## src/rtl/pic_host_sequencer_if.sv

```systemverilog
// Signal bundle between the host sequencer and the PIC pins / core side.
// master = sequencer, slave = PIC plus core.
interface pic_host_sequencer_if;
   logic       chip_select_n;
   logic       write_enable_n;
   logic [7:0] address;
   logic [7:0] data_bus_out;
   logic [7:0] data_bus_in;
   logic       interrupt_to_cpu;
   logic       interrupt_acknowledge_n;
   logic       init_done;
   logic       vector_valid;
   logic [7:0] vector_data;
   logic       vector_ready;
   logic       eoi_request;
   logic       busy;

   modport master (
      output chip_select_n, write_enable_n, address, data_bus_out,
      output interrupt_acknowledge_n, init_done, vector_valid, vector_data, busy,
      input  data_bus_in, interrupt_to_cpu, vector_ready, eoi_request
   );

   modport slave (
      input  chip_select_n, write_enable_n, address, data_bus_out,
      input  interrupt_acknowledge_n, init_done, vector_valid, vector_data, busy,
      output data_bus_in, interrupt_to_cpu, vector_ready, eoi_request
   );
endinterface

```

## src/rtl/pic_host_sequencer.sv

```systemverilog
// Host-side bus sequencer for an 8259A: programs it after reset, runs the
// two-pulse INTA cycle to fetch vectors and issues non-specific EOIs.
module pic_host_sequencer #(
   parameter logic [7:0] ICW1         = 8'h13,
   parameter logic [7:0] ICW2         = 8'h20,
   parameter logic [7:0] ICW3         = 8'h00,
   parameter logic [7:0] ICW4         = 8'h01,
   parameter logic [7:0] OCW1_MASK    = 8'hFE,
   parameter int         PULSE_CYCLES = 2,
   parameter int         GAP_CYCLES   = 1
) (
   input logic                  clock,
   input logic                  reset_n,
   pic_host_sequencer_if.master bus
);

   typedef enum logic [3:0] {
      S_INIT, S_WR_SETUP, S_WR_STROBE, S_WR_HOLD, S_WR_GAP,
      S_IDLE, S_INTA1, S_INTA_GAP, S_INTA2, S_VEC_HOLD
   } state_t;

   typedef struct packed {
      logic       a0;
      logic [7:0] data;
   } pic_wr_t;

   localparam logic [2:0]  IDX_DONE   = 3'd5;
   localparam logic [15:0] PULSE_LAST = 16'(PULSE_CYCLES - 1);
   localparam logic [15:0] GAP_LAST   = 16'(GAP_CYCLES - 1);
   localparam logic [7:0]  OCW2_EOI   = 8'h20;

   // Init list slots: 0 ICW1, 1 ICW2, 2 ICW3, 3 ICW4, 4 OCW1 mask.
   function automatic pic_wr_t init_word(input logic [2:0] idx);
      pic_wr_t w;
      case (idx)
         3'd0:    w = '{a0: 1'b0, data: ICW1};
         3'd1:    w = '{a0: 1'b1, data: ICW2};
         3'd2:    w = '{a0: 1'b1, data: ICW3};
         3'd3:    w = '{a0: 1'b1, data: ICW4};
         default: w = '{a0: 1'b1, data: OCW1_MASK};
      endcase
      return w;
   endfunction

   function automatic logic [2:0] next_idx(input logic [2:0] idx);
      logic [2:0] n;
      case (idx)
         3'd0:    n = 3'd1;
         3'd1:    n = !ICW1[1] ? 3'd2 : (ICW1[0] ? 3'd3 : 3'd4);
         3'd2:    n = ICW1[0] ? 3'd3 : 3'd4;
         3'd3:    n = 3'd4;
         default: n = IDX_DONE;
      endcase
      return n;
   endfunction

   state_t      state, next_state;
   logic [15:0] cnt;
   logic [2:0]  wr_idx, idx_n;
   logic        wr_eoi, eoi_n;
   logic        launch_eoi;
   logic        eoi_pend;
   logic        int_q;
   logic        init_done_q;
   logic        vec_valid;
   logic [7:0]  vec_q;
   logic        cs_n, we_n, inta_n, a0_q;
   logic [7:0]  dout_q;
   pic_wr_t     wr_word;

   always_ff @(posedge clock or negedge reset_n) begin
      if (!reset_n) state <= S_INIT;
      else          state <= next_state;
   end

   always_comb begin
      next_state = state;
      idx_n      = wr_idx;
      eoi_n      = wr_eoi;
      launch_eoi = 1'b0;
      case (state)
         S_INIT: begin
            next_state = S_WR_SETUP;
            idx_n      = 3'd0;
            eoi_n      = 1'b0;
         end
         S_WR_SETUP:  next_state = S_WR_STROBE;
         S_WR_STROBE: if (cnt == PULSE_LAST) next_state = S_WR_HOLD;
         S_WR_HOLD:   next_state = S_WR_GAP;
         S_WR_GAP: begin
            if (wr_eoi || next_idx(wr_idx) == IDX_DONE) begin
               next_state = S_IDLE;
            end else begin
               next_state = S_WR_SETUP;
               idx_n      = next_idx(wr_idx);
            end
         end
         // A pending EOI always wins over a new acknowledge cycle.
         S_IDLE: begin
            if (eoi_pend) begin
               next_state = S_WR_SETUP;
               eoi_n      = 1'b1;
               launch_eoi = 1'b1;
            end else if (init_done_q && !vec_valid && int_q) begin
               next_state = S_INTA1;
            end
         end
         S_INTA1:    if (cnt == PULSE_LAST) next_state = S_INTA_GAP;
         S_INTA_GAP: if (cnt == GAP_LAST)   next_state = S_INTA2;
         S_INTA2:    if (cnt == PULSE_LAST) next_state = S_VEC_HOLD;
         S_VEC_HOLD: next_state = S_IDLE;
         default:    next_state = S_INIT;
      endcase
   end

   assign wr_word = eoi_n ? '{a0: 1'b0, data: OCW2_EOI} : init_word(idx_n);

   // Pin strobes are registered off next_state so they change cleanly on the edge.
   always_ff @(posedge clock or negedge reset_n) begin
      if (!reset_n) begin
         cnt         <= '0;
         wr_idx      <= '0;
         wr_eoi      <= 1'b0;
         eoi_pend    <= 1'b0;
         int_q       <= 1'b0;
         init_done_q <= 1'b0;
         vec_valid   <= 1'b0;
         vec_q       <= '0;
         cs_n        <= 1'b1;
         we_n        <= 1'b1;
         inta_n      <= 1'b1;
         a0_q        <= 1'b0;
         dout_q      <= '0;
      end else begin
         cnt         <= (next_state != state) ? '0 : cnt + 16'd1;
         wr_idx      <= idx_n;
         wr_eoi      <= eoi_n;
         int_q       <= bus.interrupt_to_cpu;
         eoi_pend    <= launch_eoi ? 1'b0 : (eoi_pend | bus.eoi_request);
         init_done_q <= init_done_q | (next_state == S_IDLE);
         cs_n        <= !(next_state inside {S_WR_SETUP, S_WR_STROBE, S_WR_HOLD});
         we_n        <= (next_state != S_WR_STROBE);
         inta_n      <= !(next_state inside {S_INTA1, S_INTA2});
         if (next_state == S_WR_SETUP && state != S_WR_SETUP) begin
            a0_q   <= wr_word.a0;
            dout_q <= wr_word.data;
         end
         if (state == S_INTA2 && next_state == S_VEC_HOLD) begin
            vec_q     <= bus.data_bus_in;
            vec_valid <= 1'b1;
         end else if (vec_valid && bus.vector_ready) begin
            vec_valid <= 1'b0;
         end
      end
   end

   assign bus.chip_select_n           = cs_n;
   assign bus.write_enable_n          = we_n;
   assign bus.address                 = {7'b0, a0_q};
   assign bus.data_bus_out            = dout_q;
   assign bus.interrupt_acknowledge_n = inta_n;
   assign bus.init_done               = init_done_q;
   assign bus.vector_valid            = vec_valid;
   assign bus.vector_data             = vec_q;
   assign bus.busy                    = (state != S_IDLE);

endmodule
```

## src/flat_wrapper.sv

```systemverilog
// flat-port wrapper written by rule: the top's interface ports become plain ports
module pic_host_sequencer_flat 
#(
   parameter logic [7:0] ICW1         = 8'h13,
   parameter logic [7:0] ICW2         = 8'h20,
   parameter logic [7:0] ICW3         = 8'h00,
   parameter logic [7:0] ICW4         = 8'h01,
   parameter logic [7:0] OCW1_MASK    = 8'hFE,
   parameter int         PULSE_CYCLES = 2,
   parameter int         GAP_CYCLES   = 1
)
  (clock, reset_n, bus_chip_select_n, bus_write_enable_n, bus_address, bus_data_bus_out, bus_interrupt_acknowledge_n, bus_init_done, bus_vector_valid, bus_vector_data, bus_busy, bus_data_bus_in, bus_interrupt_to_cpu, bus_vector_ready, bus_eoi_request);
  pic_host_sequencer_if bus_i ();
  input logic clock;
  input logic reset_n;
  output wire logic [$bits(bus_i.chip_select_n)-1:0] bus_chip_select_n;
  output wire logic [$bits(bus_i.write_enable_n)-1:0] bus_write_enable_n;
  output wire logic [$bits(bus_i.address)-1:0] bus_address;
  output wire logic [$bits(bus_i.data_bus_out)-1:0] bus_data_bus_out;
  output wire logic [$bits(bus_i.interrupt_acknowledge_n)-1:0] bus_interrupt_acknowledge_n;
  output wire logic [$bits(bus_i.init_done)-1:0] bus_init_done;
  output wire logic [$bits(bus_i.vector_valid)-1:0] bus_vector_valid;
  output wire logic [$bits(bus_i.vector_data)-1:0] bus_vector_data;
  output wire logic [$bits(bus_i.busy)-1:0] bus_busy;
  input wire logic [$bits(bus_i.data_bus_in)-1:0] bus_data_bus_in;
  input wire logic [$bits(bus_i.interrupt_to_cpu)-1:0] bus_interrupt_to_cpu;
  input wire logic [$bits(bus_i.vector_ready)-1:0] bus_vector_ready;
  input wire logic [$bits(bus_i.eoi_request)-1:0] bus_eoi_request;
  assign bus_chip_select_n = bus_i.chip_select_n;
  assign bus_write_enable_n = bus_i.write_enable_n;
  assign bus_address = bus_i.address;
  assign bus_data_bus_out = bus_i.data_bus_out;
  assign bus_interrupt_acknowledge_n = bus_i.interrupt_acknowledge_n;
  assign bus_init_done = bus_i.init_done;
  assign bus_vector_valid = bus_i.vector_valid;
  assign bus_vector_data = bus_i.vector_data;
  assign bus_busy = bus_i.busy;
  assign bus_i.data_bus_in = bus_data_bus_in;
  assign bus_i.interrupt_to_cpu = bus_interrupt_to_cpu;
  assign bus_i.vector_ready = bus_vector_ready;
  assign bus_i.eoi_request = bus_eoi_request;
  pic_host_sequencer #(.ICW1(ICW1), .ICW2(ICW2), .ICW3(ICW3), .ICW4(ICW4), .OCW1_MASK(OCW1_MASK), .PULSE_CYCLES(PULSE_CYCLES), .GAP_CYCLES(GAP_CYCLES)) u_core (.clock(clock), .reset_n(reset_n), .bus(bus_i));
endmodule
```

## config.mk

```make
export PLATFORM = asap7
export DESIGN_NAME = pic_host_sequencer_flat
export DESIGN_NICKNAME = d
export VERILOG_FILES = /design/src/rtl/pic_host_sequencer_if.sv /design/src/rtl/pic_host_sequencer.sv /design/src/flat_wrapper.sv
export SDC_FILE = /design/constraint.sdc
export NUM_CORES = 1
export LEC_CHECK = 0
export ABC_AREA = 1
export BUFFER_PORTS_ARGS = -buffer_cell BUFx4_ASAP7_75t_R
export CAP_MARGIN = 20
export CORE_ASPECT_RATIO = 0.9
export CORE_MARGIN = 1.2
export CORE_UTILIZATION = 35
export CORNER = WC
export CTS_CLUSTER_SIZE = 25
export DETAILED_ROUTE_END_ITERATION = 12
export HOLD_SLACK_MARGIN = 8.0
export MAX_ROUTING_LAYER = M5
export SKIP_CTS_REPAIR_TIMING = 1
export SLEW_MARGIN = 15
export SYNTH_ARGS = -nofsm -noshare
export SYNTH_HDL_FRONTEND = slang
export SYNTH_SLANG_ARGS = --single-unit
export TNS_END_PERCENT = 10
```

## constraint.sdc

```tcl
# times in ps, capacitances in fF
create_clock -name clock -period 660 [get_ports clock]
set_clock_uncertainty 5 [all_clocks]
set_input_delay 33 -clock clock [delete_from_list [all_inputs] [get_ports clock]]
set_output_delay 33 -clock clock [all_outputs]
set_load 2 [all_outputs]
```

# Word-level counts from Yosys, hierarchy flattened
# Index checks and enable logic that the tools add are counted.
[classes] n_addsub=1 n_eq_ne=28 muxes=22 bitwise_logic=2 n_reduce_logical=17
[ops] op="$pmux 4 s10" count=1
[ops] op="$pmux 9 s4" count=1
[ops] op="$eq 4x3->1 const B" count=6
[ops] op="$mux 4" count=6
[ops] op="$add 16x1->16 const B" count=1
[ops] op="$eq 16x1->1 const B" count=1
[ops] op="$eq 4x2->1 const B" count=4
[ops] op="$eq 4x4->1 const B" count=4
[ops] op="$logic_not 16->1" count=1
[ops] op="$mux 16" count=1
[ops] op="$eq 3x2->1 const B" count=4
[ops] op="$mux 3" count=3
[ops] op="$mux 9" count=1
[ops] op="$pmux 3 s3" count=1
[ops] op="$eq 4x1->1 const B" count=2
[ops] op="$eq 3x1->1 const B" count=2
[ops] op="$logic_not 3->1" count=2
[ops] op="$mux 1" count=6
[ops] op="$pmux 3 s2" count=1
[ops] op="$logic_and 1x1->1" count=5
[ops] op="$logic_not 4->1" count=1
[ops] op="$ne 4x1->1 const B" count=1
[ops] op="$ne 4x2->1 const B" count=1
[ops] op="$ne 4x3->1 const B" count=1
[ops] op="other kinds (9)" count=13
[totals] reg_bits=48 inputBits=13 out_inout_bits=30 word_cells=84

# Depth between registers and ports, before layout
# Gate-level depths: netlist of the first run.
[logic_depth] depth_word=11 ltp_mapped=13 ltp_nobuf=12

# Worst setup path after synthesis of the first run
# No wires, ideal clock.
[synth_timing] path_type="register -> register" from="register u_core.state[2]" to="register u_core.cnt[13]" setup_ps=36.7 arrival_ps=447.8 required_ps=618.3 slack_ps=170.4 path_stages_with_launch=11 path_buffers=1 period_less_slack_ps=489.6 cell_sequence="DFFASRHQNx1 -> INVx1 -> NAND2x1 -> NOR2x1 -> OAI21x1 -> NAND2x1 -> NOR2x1 -> AOI21x1 -> OAI21x1 -> BUFx12f -> AOI21x1"
[synth_via] elab_chain_cells=5 elab_cells_between_ends=19 classes_between="eq/ne (10); mux (8); reduce/logical (1)"
[synth_lines] item="start: declaration" line="pic_host_sequencer.sv:57" rtl="state_t state, next_state;"
[synth_lines] item="start signal: assignment" line="pic_host_sequencer.sv:73" rtl="else state <= next_state;"
[synth_lines] item="$mux 4" line="pic_host_sequencer.sv:104" rtl="end else if (init_done_q && !vec_valid && int_q) begin"
[synth_lines] item="$mux 4" line="pic_host_sequencer.sv:100" rtl="if (eoi_pend) begin"
[synth_lines] item="$pmux 4 s10" line="pic_host_sequencer.sv:81" rtl="case (state)"
[synth_lines] item="$ne 4x4->1 *" line="pic_host_sequencer.sv:135" rtl="cnt <= (next_state != state) ? '0 : cnt + 16'd1;"
[synth_lines] item="$mux 16 *" line="pic_host_sequencer.sv:135"
[synth_lines] item="end signal: assignment" line="pic_host_sequencer.sv:135"
[synth_lines] item="end: declaration" line="pic_host_sequencer.sv:58" rtl="logic [15:0] cnt;"
# Every way passes the cells marked *; elsewhere a longest branch is shown, timed or not.
# A chain may end at the register's enable or synchronous reset.

# Worst setup path after layout of the first run
[layout_timing] from="register u_core.state[3]" to="register u_core.cnt[0]"
# The elaborated chain is that of the path after synthesis.

==> impl_metrics.ini, run 1 <==
[worst_setup_path]
r2r_setup_slack_ps = 98
reg2regPathDepth = 12
regToRegEndpoint = u_core.cnt[0]$_DFF_PN0_
crit_type = reg2reg
cp-end-kind = register
worstPathArrival_ps = 635
worstPathMaxFanout = 12
critPathLaunchType = register
worstReg2RegStart = u_core.state[3]$_DFF_PN0_
required_ps = 733

[clock_network]
path_clk_slew_ps = 40
h-tree-depth = 2
numCtsBuffers = 5
clk_path_buf_depth = 2
clock-root-buffer = BUFx4
numClockSinks = 44
cts_tree = done
clkLatencyLatePin_ps = 83

[yosys]
synth_top_area_cell = DFFASRHQNx1
yosys.area.top_type_share = 0.412
ys_seq_area_frac = 0.412
synthTopCellsByArea = DFFASRHQNx1 (41%), NOR2x1 (9.3%), NAND2x1 (6.7%)
synth_cell_types = 27
yosys-top-cells-count = INVx1 (59), DFFASRHQNx1 (44), NOR2x1 (43), NAND2x1 (31), AO21x1 (16)
synth.avg_cell_area_um2 = 0.134
synth_most_common_cell = INVx1
netlist_area_um2 = 40.5
synthCells = 303
ys_ff_latch = 44
async_reset_ff_frac = 1.00
synth_warnings = 1
synth_flop_cell = DFFASRHQNx1

[placed_design]
port_buffers = 35
dpl.hpwl_um = 500
post-place-cells = 444
gp_congestion = 0.604
placedInstanceArea_um2 = 46.5
place_worst_setup_slack_ps = 102

[sta]
tns_ps = 0
post-route-period-util = 0.852
hold_viol = 0
fmaxAchievable_mhz = 1780
setup_ws_ps = 97.9
rsz0062_at_grt = no
maxSlewViolCount = 0
tightestPinTransition_ps = 219
fin_crit_ps = 562
finalSetupViolCount = 0
slew-limit-headroom = 0.315

[cells_and_area]
diodes = 0
final_area_um2 = 49.4
utilization = 0.439
layout.nets = 417
syn2layout_area_growth_pct = 22.2
drive_gt1_frac = 0.286
final_cells = 479

[routing]
drc = 0
postRouteAntennaNets = 0
drtIter0Drc = 52
vias_per_cell = 5.29
drtPass1Iterations = 2
num_vias = 2533
wl_per_cell_um = 1.41
drt-total-wl_um = 674

[floorplan]
num_rows = 37
core_area_um2 = 113
dieHeight_um = 12.6
dieArea_um2 = 173
ios = 43
die_x_um = 13.7
initial_core_util = 0.359

[pwr]
leakage_nw = 516
powerDensity_nw_per_um2 = 5440
ir_drop_mv = 3.02

[global_routing]
first_global_vias = 2382
grt-ovfl-total = 0
grt_max_degree = 45
grt_pass1_wl_um = 1100
global_route.usage.total = 0.0617

[run_status]
outcome = complete, no violations

[job]
drv_cap = 0

[worst_hold_path]
hold_path.class = in2reg
hp-start = bus_eoi_request
whs_endpoint = u_core.eoi_pend$_DFF_PN0_
min_path_cells = 3
cell type report:
| cell class | instances | area (um2) |
|---|---|---|
| Inverter | 64 | 2.96 |
| Clock inverter | 2 | 0.175 |
| Sequential cell | 44 | 16.7 |
| Clock buffer | 6 | 0.685 |
| Fill cell | 600 | 63.3 |
| Tap cell | 74 | 2.16 |
| Tie cell | 51 | 2.23 |
| Multi-Input combinational cell | 175 | 18.8 |
| Timing Repair Buffer | 63 | 5.73 |
power by group:
| part | internal [W] | leakage [nW] | switching, W |
|---|---|---|---|
| Clock | 0.0000160 | 14.4 | 0.0000213 |
| Combinational | 0.0000583 | 412 | 0.0000993 |
| Sequential | 0.0000614 | 90.0 | 0.0000120 |
| Total | 0.000136 | 516 | 0.000133 |
layout by cell type, fill, tap and decap left out, types with 2 or more instances in the layout:
master / instances
NAND2x1: 31
AO21x1: 16
DFFASRHQNx1: 44
TIEHIx1: 44
TIELOx1: 7
XOR2x2: 8
INVx2: 3
AOI22x1: 2
NOR2x1: 43
NOR2x2: 11
NAND3x1: 11
NAND2x2: 5
NOR3x1: 4
BUFx4: 40
OAI21x1: 14
OA21x2: 3
BUFx2: 26
AND3x1: 4
INVx1: 59
AND2x2: 11
AOI21x1: 9
worst max path at each step:
stage | slack [ps] | startpoint | cells past startpoint | endpoint
final | 98 | u_core.state[3]$_DFF_PN0_ | 12 | u_core.cnt[0]$_DFF_PN0_
after global routing | 72 | u_core.state[3]$_DFF_PN0_ | 12 | u_core.cnt[12]$_DFF_PN0_
after CTS | 97 | u_core.state[3]$_DFF_PN0_ | 12 | u_core.cnt[12]$_DFF_PN0_
after detailed placement | 102 | u_core.state[3]$_DFF_PN0_ | 12 | u_core.cnt[12]$_DFF_PN0_
after global placement | 115 | u_core.state[0]$_DFF_PN0_ | 12 | u_core.cnt[12]$_DFF_PN0_
after floorplan | 170 | u_core.state[2]$_DFF_PN0_ | 10 | u_core.cnt[13]$_DFF_PN0_
worst max-delay path, stage by stage, from the launching register on:
cell and delay, ps:
DFFASRHQNx1 149, INVx6 27, NAND2x1 31, NOR2x1 32, INVx1 23, OAI21x1 25
NOR2x2 21, NAND2x2 21, NOR2x2 30, NOR2x1 24, OAI21x1 54, BUFx5 78
NOR2x1 28
flip-flops by register name, summed over array words and instances (netlist names), 3 cells and up:
name                     count
u_core.bus.data_bus_out      4
u_core.bus.vector_data       8
u_core.cnt                  16
u_core.state                 4
u_core.wr_idx                3
cells by family after synthesis:
kind of cell    Yosys count  share of synthesized area
buf+inv                  82                      0.120
compound gates           44                      0.116
simple gates            122                      0.314
xor+xnor                  9                     0.0357
flops                    44                      0.412
other cells               2                    0.00216
metal layers:
layer / vias to the layer above / global-route usage / wire length [um]
M1: 1041 / - / -
M5: 0 / 0.0168 / 23
M4: 20 / 0.0151 / 42
M6: 0 / - / 0
M7: - / - / 0
M2: 1381 / 0.118 / 297
M3: 91 / 0.0835 / 310
per-stage QoR:
step / total power, W / hold WS, ps
floorplan: 0.000215 / -14.8
global placement: 0.000231 / 46.7
detailed placement: 0.000232 / 46.6
CTS: 0.000270 / -50.3
global route: 0.000283 / 10.1
finish: 0.000269 / 13.6
Power figures use the tool's default switching activity.
==> inputs of run 2 (changes only) <==
--- a/config.mk
+++ b/config.mk
@@ -8,10 +8,10 @@
 export ABC_AREA = 1
 export BUFFER_PORTS_ARGS = -buffer_cell BUFx4_ASAP7_75t_R
 export CAP_MARGIN = 20
-export CORE_ASPECT_RATIO = 0.9
 export CORE_MARGIN = 1.2
 export CORE_UTILIZATION = 35
 export CORNER = WC
+export CTS_BUF_LIST = BUFx8_ASAP7_75t_R BUFx16f_ASAP7_75t_R
 export CTS_CLUSTER_SIZE = 25
 export DETAILED_ROUTE_END_ITERATION = 12
 export HOLD_SLACK_MARGIN = 8.0
==> run 2 against run 1 <==
Compared with the run above:
- final cell count fell by 2.1%
- die area about the same
- non-clock buffer count fell by 14
- clock power is 16% higher
- highest routed layer unchanged
==> impl_metrics.ini, run 2 (synthesis results as in run 1) <==
[sta]
post-route-period-util = 0.845
tightestPinTransition_ps = 223
finalSetupViolCount = 0
hold_viol = 0
fmaxAchievable_mhz = 1790
fin_crit_ps = 558
slew-limit-headroom = 0.302
maxSlewViolCount = 0
tns_ps = 0
rsz0062_at_grt = no

[global_routing]
gr-usage-m3 = 0.0934
grt_max_degree = 45
global_route.usage.total = 0.0612
grt-ovfl-total = 0
grt_pass1_wl_um = 1090
grt.m2_usage = 0.100
first_global_vias = 2390
grtUsagem4 = 0.0176
grt-busiest-layer = M2

[floorplan]
num_rows = 39
core_area_um2 = 113
initial_core_util = 0.359
die_x_um = 13.2
dieArea_um2 = 173
ios = 43
dieHeight_um = 13.2

[job]
drv_cap = 0

[cells_and_area]
mostFrequentLayoutCells = INVx1 (59), DFFASRHQNx1 (44), TIEHIx1 (44)
drive_gt1_frac = 0.261
syn2layout_area_growth_pct = 20.4
diodes = 0
utilization = 0.433
layout.nets = 403
final_common_cell = INVx1
top_register = u_core.cnt
largest_reg_flops = 16
final_cells = 469

[placed_design]
port_buffers = 35
post-place-cells = 448
gp_congestion = 0.595
dpl.hpwl_um = 501

[worst_setup_path]
critPathLaunchType = register
reg2regPathDepth = 12
worstPathArrival_ps = 614
crit_type = reg2reg
r2r_setup_slack_ps = 102
required_ps = 716
cp-end-kind = register
regToRegEndpoint = u_core.cnt[8]$_DFF_PN0_
worstReg2RegStart = u_core.state[0]$_DFF_PN0_
worstPathMaxFanout = 12

[routing]
drtIter0Drc = 38
postRouteAntennaNets = 0
drt-total-wl_um = 638
drc = 0
vias_per_cell = 5.28
num_vias = 2475
wl_per_cell_um = 1.36
drtPass1Iterations = 2

[worst_hold_path]
hold_path.class = in2async

[pwr]
powerDensity_nw_per_um2 = 5640
switching_share = 0.483
ir_drop_mv = 2.60
p_int_w = 0.000142
leakage_nw = 507
total_power_w = 0.000275
switchingPower_w = 0.000133
comb_power_share = 0.573
seq_power_share = 0.269
clkPwrFrac = 0.157

[clock_network]
path_clk_slew_ps = 25
clock-root-buffer = BUFx8
cts_tree = done
h-tree-depth = 2
numClockSinks = 44
clkLatencyLatePin_ps = 69
clk_path_buf_depth = 2
numCtsBuffers = 5

[run_status]
outcome = complete, no violations
## run 2: cell types whose count changed in the layout (fill, tap and decap cells not counted), sizes merged
cell / before / now
BUF: 69 / 54
INV: 66 / 67
## run 2: critical path, cell delays in order, from the launching register on
cell and delay, ps:
DFFASRHQNx1 142, INVx4 34, NAND2x2 26, NOR2x1 33, INVx1 23, OAI21x1 24, NOR2x2 21, NAND2x2 21
NOR2x2 31, NOR2x1 25, OAI21x1 67, BUFx6f 64, NOR2x1 23
## run 2: worst max path at each step
stage	from	to	cells after the start
after global placement	u_core.state[0]$_DFF_PN0_	u_core.cnt[11]$_DFF_PN0_	12
after floorplan	u_core.state[2]$_DFF_PN0_	u_core.cnt[13]$_DFF_PN0_	10
after global routing	u_core.state[0]$_DFF_PN0_	u_core.cnt[12]$_DFF_PN0_	12
final	u_core.state[0]$_DFF_PN0_	u_core.cnt[8]$_DFF_PN0_	12
after CTS	u_core.state[0]$_DFF_PN0_	u_core.cnt[12]$_DFF_PN0_	12
after detailed placement	u_core.state[0]$_DFF_PN0_	u_core.cnt[11]$_DFF_PN0_	12
## run 2: per-stage QoR
step,setup slack (ps),hold WS (ps),instance area (um2)
2_1_floorplan,170,-14.8,42.6
3_3_place_gp,104,46.7,46.7
3_5_place_dp,104,46.9,46.7
4_1_cts,99.8,-30.5,47.8
5_1_grt,72.4,15.0,48.7
6_report,102,11.5,48.7
## run 2: layout make-up
| class | instances | area [um2] |
|---|---|---|
| well taps | 78 | 2.27 |
| fillers | 609 | 63.9 |
| inverters | 64 | 2.96 |
| flip-flops and latches | 44 | 16.7 |
| clock inverters | 3 | 0.219 |
| repair buffers | 49 | 4.67 |
| multi-input cells | 175 | 18.8 |
| tie cells | 51 | 2.23 |
| clock buffers | 5 | 0.875 |
## run 2: power groups by stage
stage	combinational, W	clock (W)	sequential (W)
3_5_place_dp	0.000158	0	0.0000751
3_3_place_gp	0.000158	0	0.0000750
6_report	0.000158	0.0000433	0.0000740
4_1_cts	0.000158	0.0000443	0.0000741
5_1_grt	0.000168	0.0000460	0.0000749
2_1_floorplan	0.000146	0	0.0000696
## run 2: per-layer routing
layer | share of wire | routed length, um
M7 | 0 | 0
M5 | 0.047 | 30
M6 | 0 | 0
M2 | 0.39 | 249
M3 | 0.51 | 325
M4 | 0.052 | 33
==> inputs of run 3 (changes only) <==
==> constraint.sdc (replaced) <==
# times in ps, capacitances in fF
create_clock -name clock -period 520 [get_ports clock]
set_clock_uncertainty 5 [all_clocks]
set_input_delay 26 -clock clock [delete_from_list [all_inputs] [get_ports clock]]
set_output_delay 26 -clock clock [all_outputs]
set_load 2 [all_outputs]
==> run 3 against run 2 <==
Compared with the run above:
- combinational power increased by 33%
- die area unchanged
- design area increased by 2.5%
- global-route usage increased by 0.14 points
- worst setup slack got worse by 77 ps
- routed wire length increased by 1.7%
- register-to-register slack got worse by 77 ps
- sequential power increased by 20%
- power increased by 32%
- sequential share of layout area decreased by 0.84 points
- first-iteration DRC count decreased by 24%
- largest power group unchanged
- highest routed layer unchanged
==> impl_metrics.ini, run 3 (synthesis results as in run 1) <==
[run_status]
outcome = complete, no violations

[floorplan]
initial_core_util = 0.359
dieHeight_um = 13.2
ios = 43
dieArea_um2 = 173
core_area_um2 = 113
num_rows = 39
die_x_um = 13.2

[routing]
wl_m3_um = 323
drt-total-wl_um = 649
dr.max_layer_used = M5
wl_m4_um = 30
drtIter0Drc = 29
postRouteAntennaNets = 0
vias_per_cell = 5.34
wl_per_cell_um = 1.35
drc = 0
wl_m2_um = 261
num_vias = 2574
drtPass1Iterations = 2

[pwr]
seq_power_share = 0.246
clkPwrFrac = 0.174
leakage_nw = 531
ir_drop_mv = 3.84
switching_share = 0.467
p_int_w = 0.000192
switchingPower_w = 0.000169
comb_power_share = 0.580
powerDensity_nw_per_um2 = 7240

[sta]
slew-limit-headroom = 0.324
tns_ps = 0
hold_viol = 0
tightestPinTransition_ps = 216
fmaxAchievable_mhz = 2020
finalSetupViolCount = 0
rsz0062_at_grt = no
post-route-period-util = 0.951
maxSlewViolCount = 0
setup_ws_ps = 25.4
fin_crit_ps = 495

[worst_setup_path]
startpoint = u_core.state[3]$_DFF_PN0_
worstReg2RegStart = u_core.state[3]$_DFF_PN0_
cp-end-kind = register
cp_cell_sequence = AND3x1 > INVx1 > OAI21x1 > NOR2x2 > NAND2x2 > NOR2x2 > NOR2x1 > OAI21x1 > BUFx6f > AOI21x1
cp_top_family = simple AND/OR/NAND/NOR gates
critical_path_buf_inv_count = 2
critPathLaunchType = register
worstPathMaxFanout = 16
worst_path_max_delay_cell = DFFASRHQNx1
crit_type = reg2reg
slowest_delay_ps = 136
required_ps = 553
worstPathArrival_ps = 528

[cells_and_area]
mostFrequentLayoutCells = INVx1 (59), DFFASRHQNx1 (44), TIEHIx1 (44)
largest_reg_flops = 16
syn2layout_area_growth_pct = 23.5
final_common_cell = INVx1
drive_gt1_frac = 0.285
utilization = 0.444
diodes = 0
layout.nets = 416
final_cells = 482
top_register = u_core.cnt

[placed_design]
post-place-cells = 460
gp_congestion = 0.592
port_buffers = 35
dpl.hpwl_um = 512
place_worst_setup_slack_ps = 25.7

[clock_network]
numClockSinks = 44
path_clk_slew_ps = 25
clk_path_buf_depth = 2
clkLatencyLatePin_ps = 69
h-tree-depth = 2
clock-root-buffer = BUFx8
numCtsBuffers = 5
cts_tree = done

[global_routing]
grt-ovfl-total = 0
first_global_vias = 2511
grt_pass1_wl_um = 1130
global_route.usage.total = 0.0625
grt_max_degree = 45

[job]
drv_cap = 0

[worst_hold_path]
hold_path.class = in2async
run 3: power by group through the flow:
stage	clock network [W]	logic, W	registers [W]
floorplan	0	0.000185	0.0000883
detailed placement	0	0.000206	0.0000924
finish	0.0000629	0.000210	0.0000891
global route	0.0000664	0.000223	0.0000903
global placement	0	0.000206	0.0000922
CTS	0.0000637	0.000207	0.0000911
run 3: routing by layer:
layer  up-vias  global-route usage
M7           -                   -
M6           0                   -
M5           0              0.0220
M4          33              0.0144
M3          81              0.0946
M2        1421               0.104
M1        1039                   -
run 3: stage by stage:
step	hold WS, ps	power (W)	instance area (um2)
after floorplan	-21.8	0.000273	42.6
after global routing	9.47	0.000379	50.0
after detailed placement	39.6	0.000299	47.6
after global placement	39.6	0.000299	47.6
after CTS	-37.1	0.000362	48.9
final	5.03	0.000362	50.0
run 3: final timing paths:
kind / endpoint / slack, ps / cells past startpoint
setup reg to reg: u_core.cnt[13]$_DFF_PN0_ / 25 / 10
hold reg to reg: u_core.bus.data_bus_out[4]$_DFFE_PN0P_ / 77 / 1
hold / removal: u_core.bus.data_bus_out[0]$_DFFE_PN0P_ / 5 / 2
min in group clock: u_core.bus.vector_valid$_DFFE_PN0P_ / 17 / 4
setup / recovery: u_core.cnt[13]$_DFF_PN0_ / 25 / 10
max in group asynchronous: u_core.bus.interrupt_acknowledge_n$_DFF_PN1_ / 425 / 2
run 3: area by class of cell:
cell class                 instances  area, um2
clock buffer                       7       1.22
tie                               51       2.23
sequential                        44       16.7
tap                               78       2.27
multi-input combinational        175       18.8
inverter                          64       2.96
clock inverter                     1     0.0729
fill                             574       62.6
timing repair buffer              62       5.69
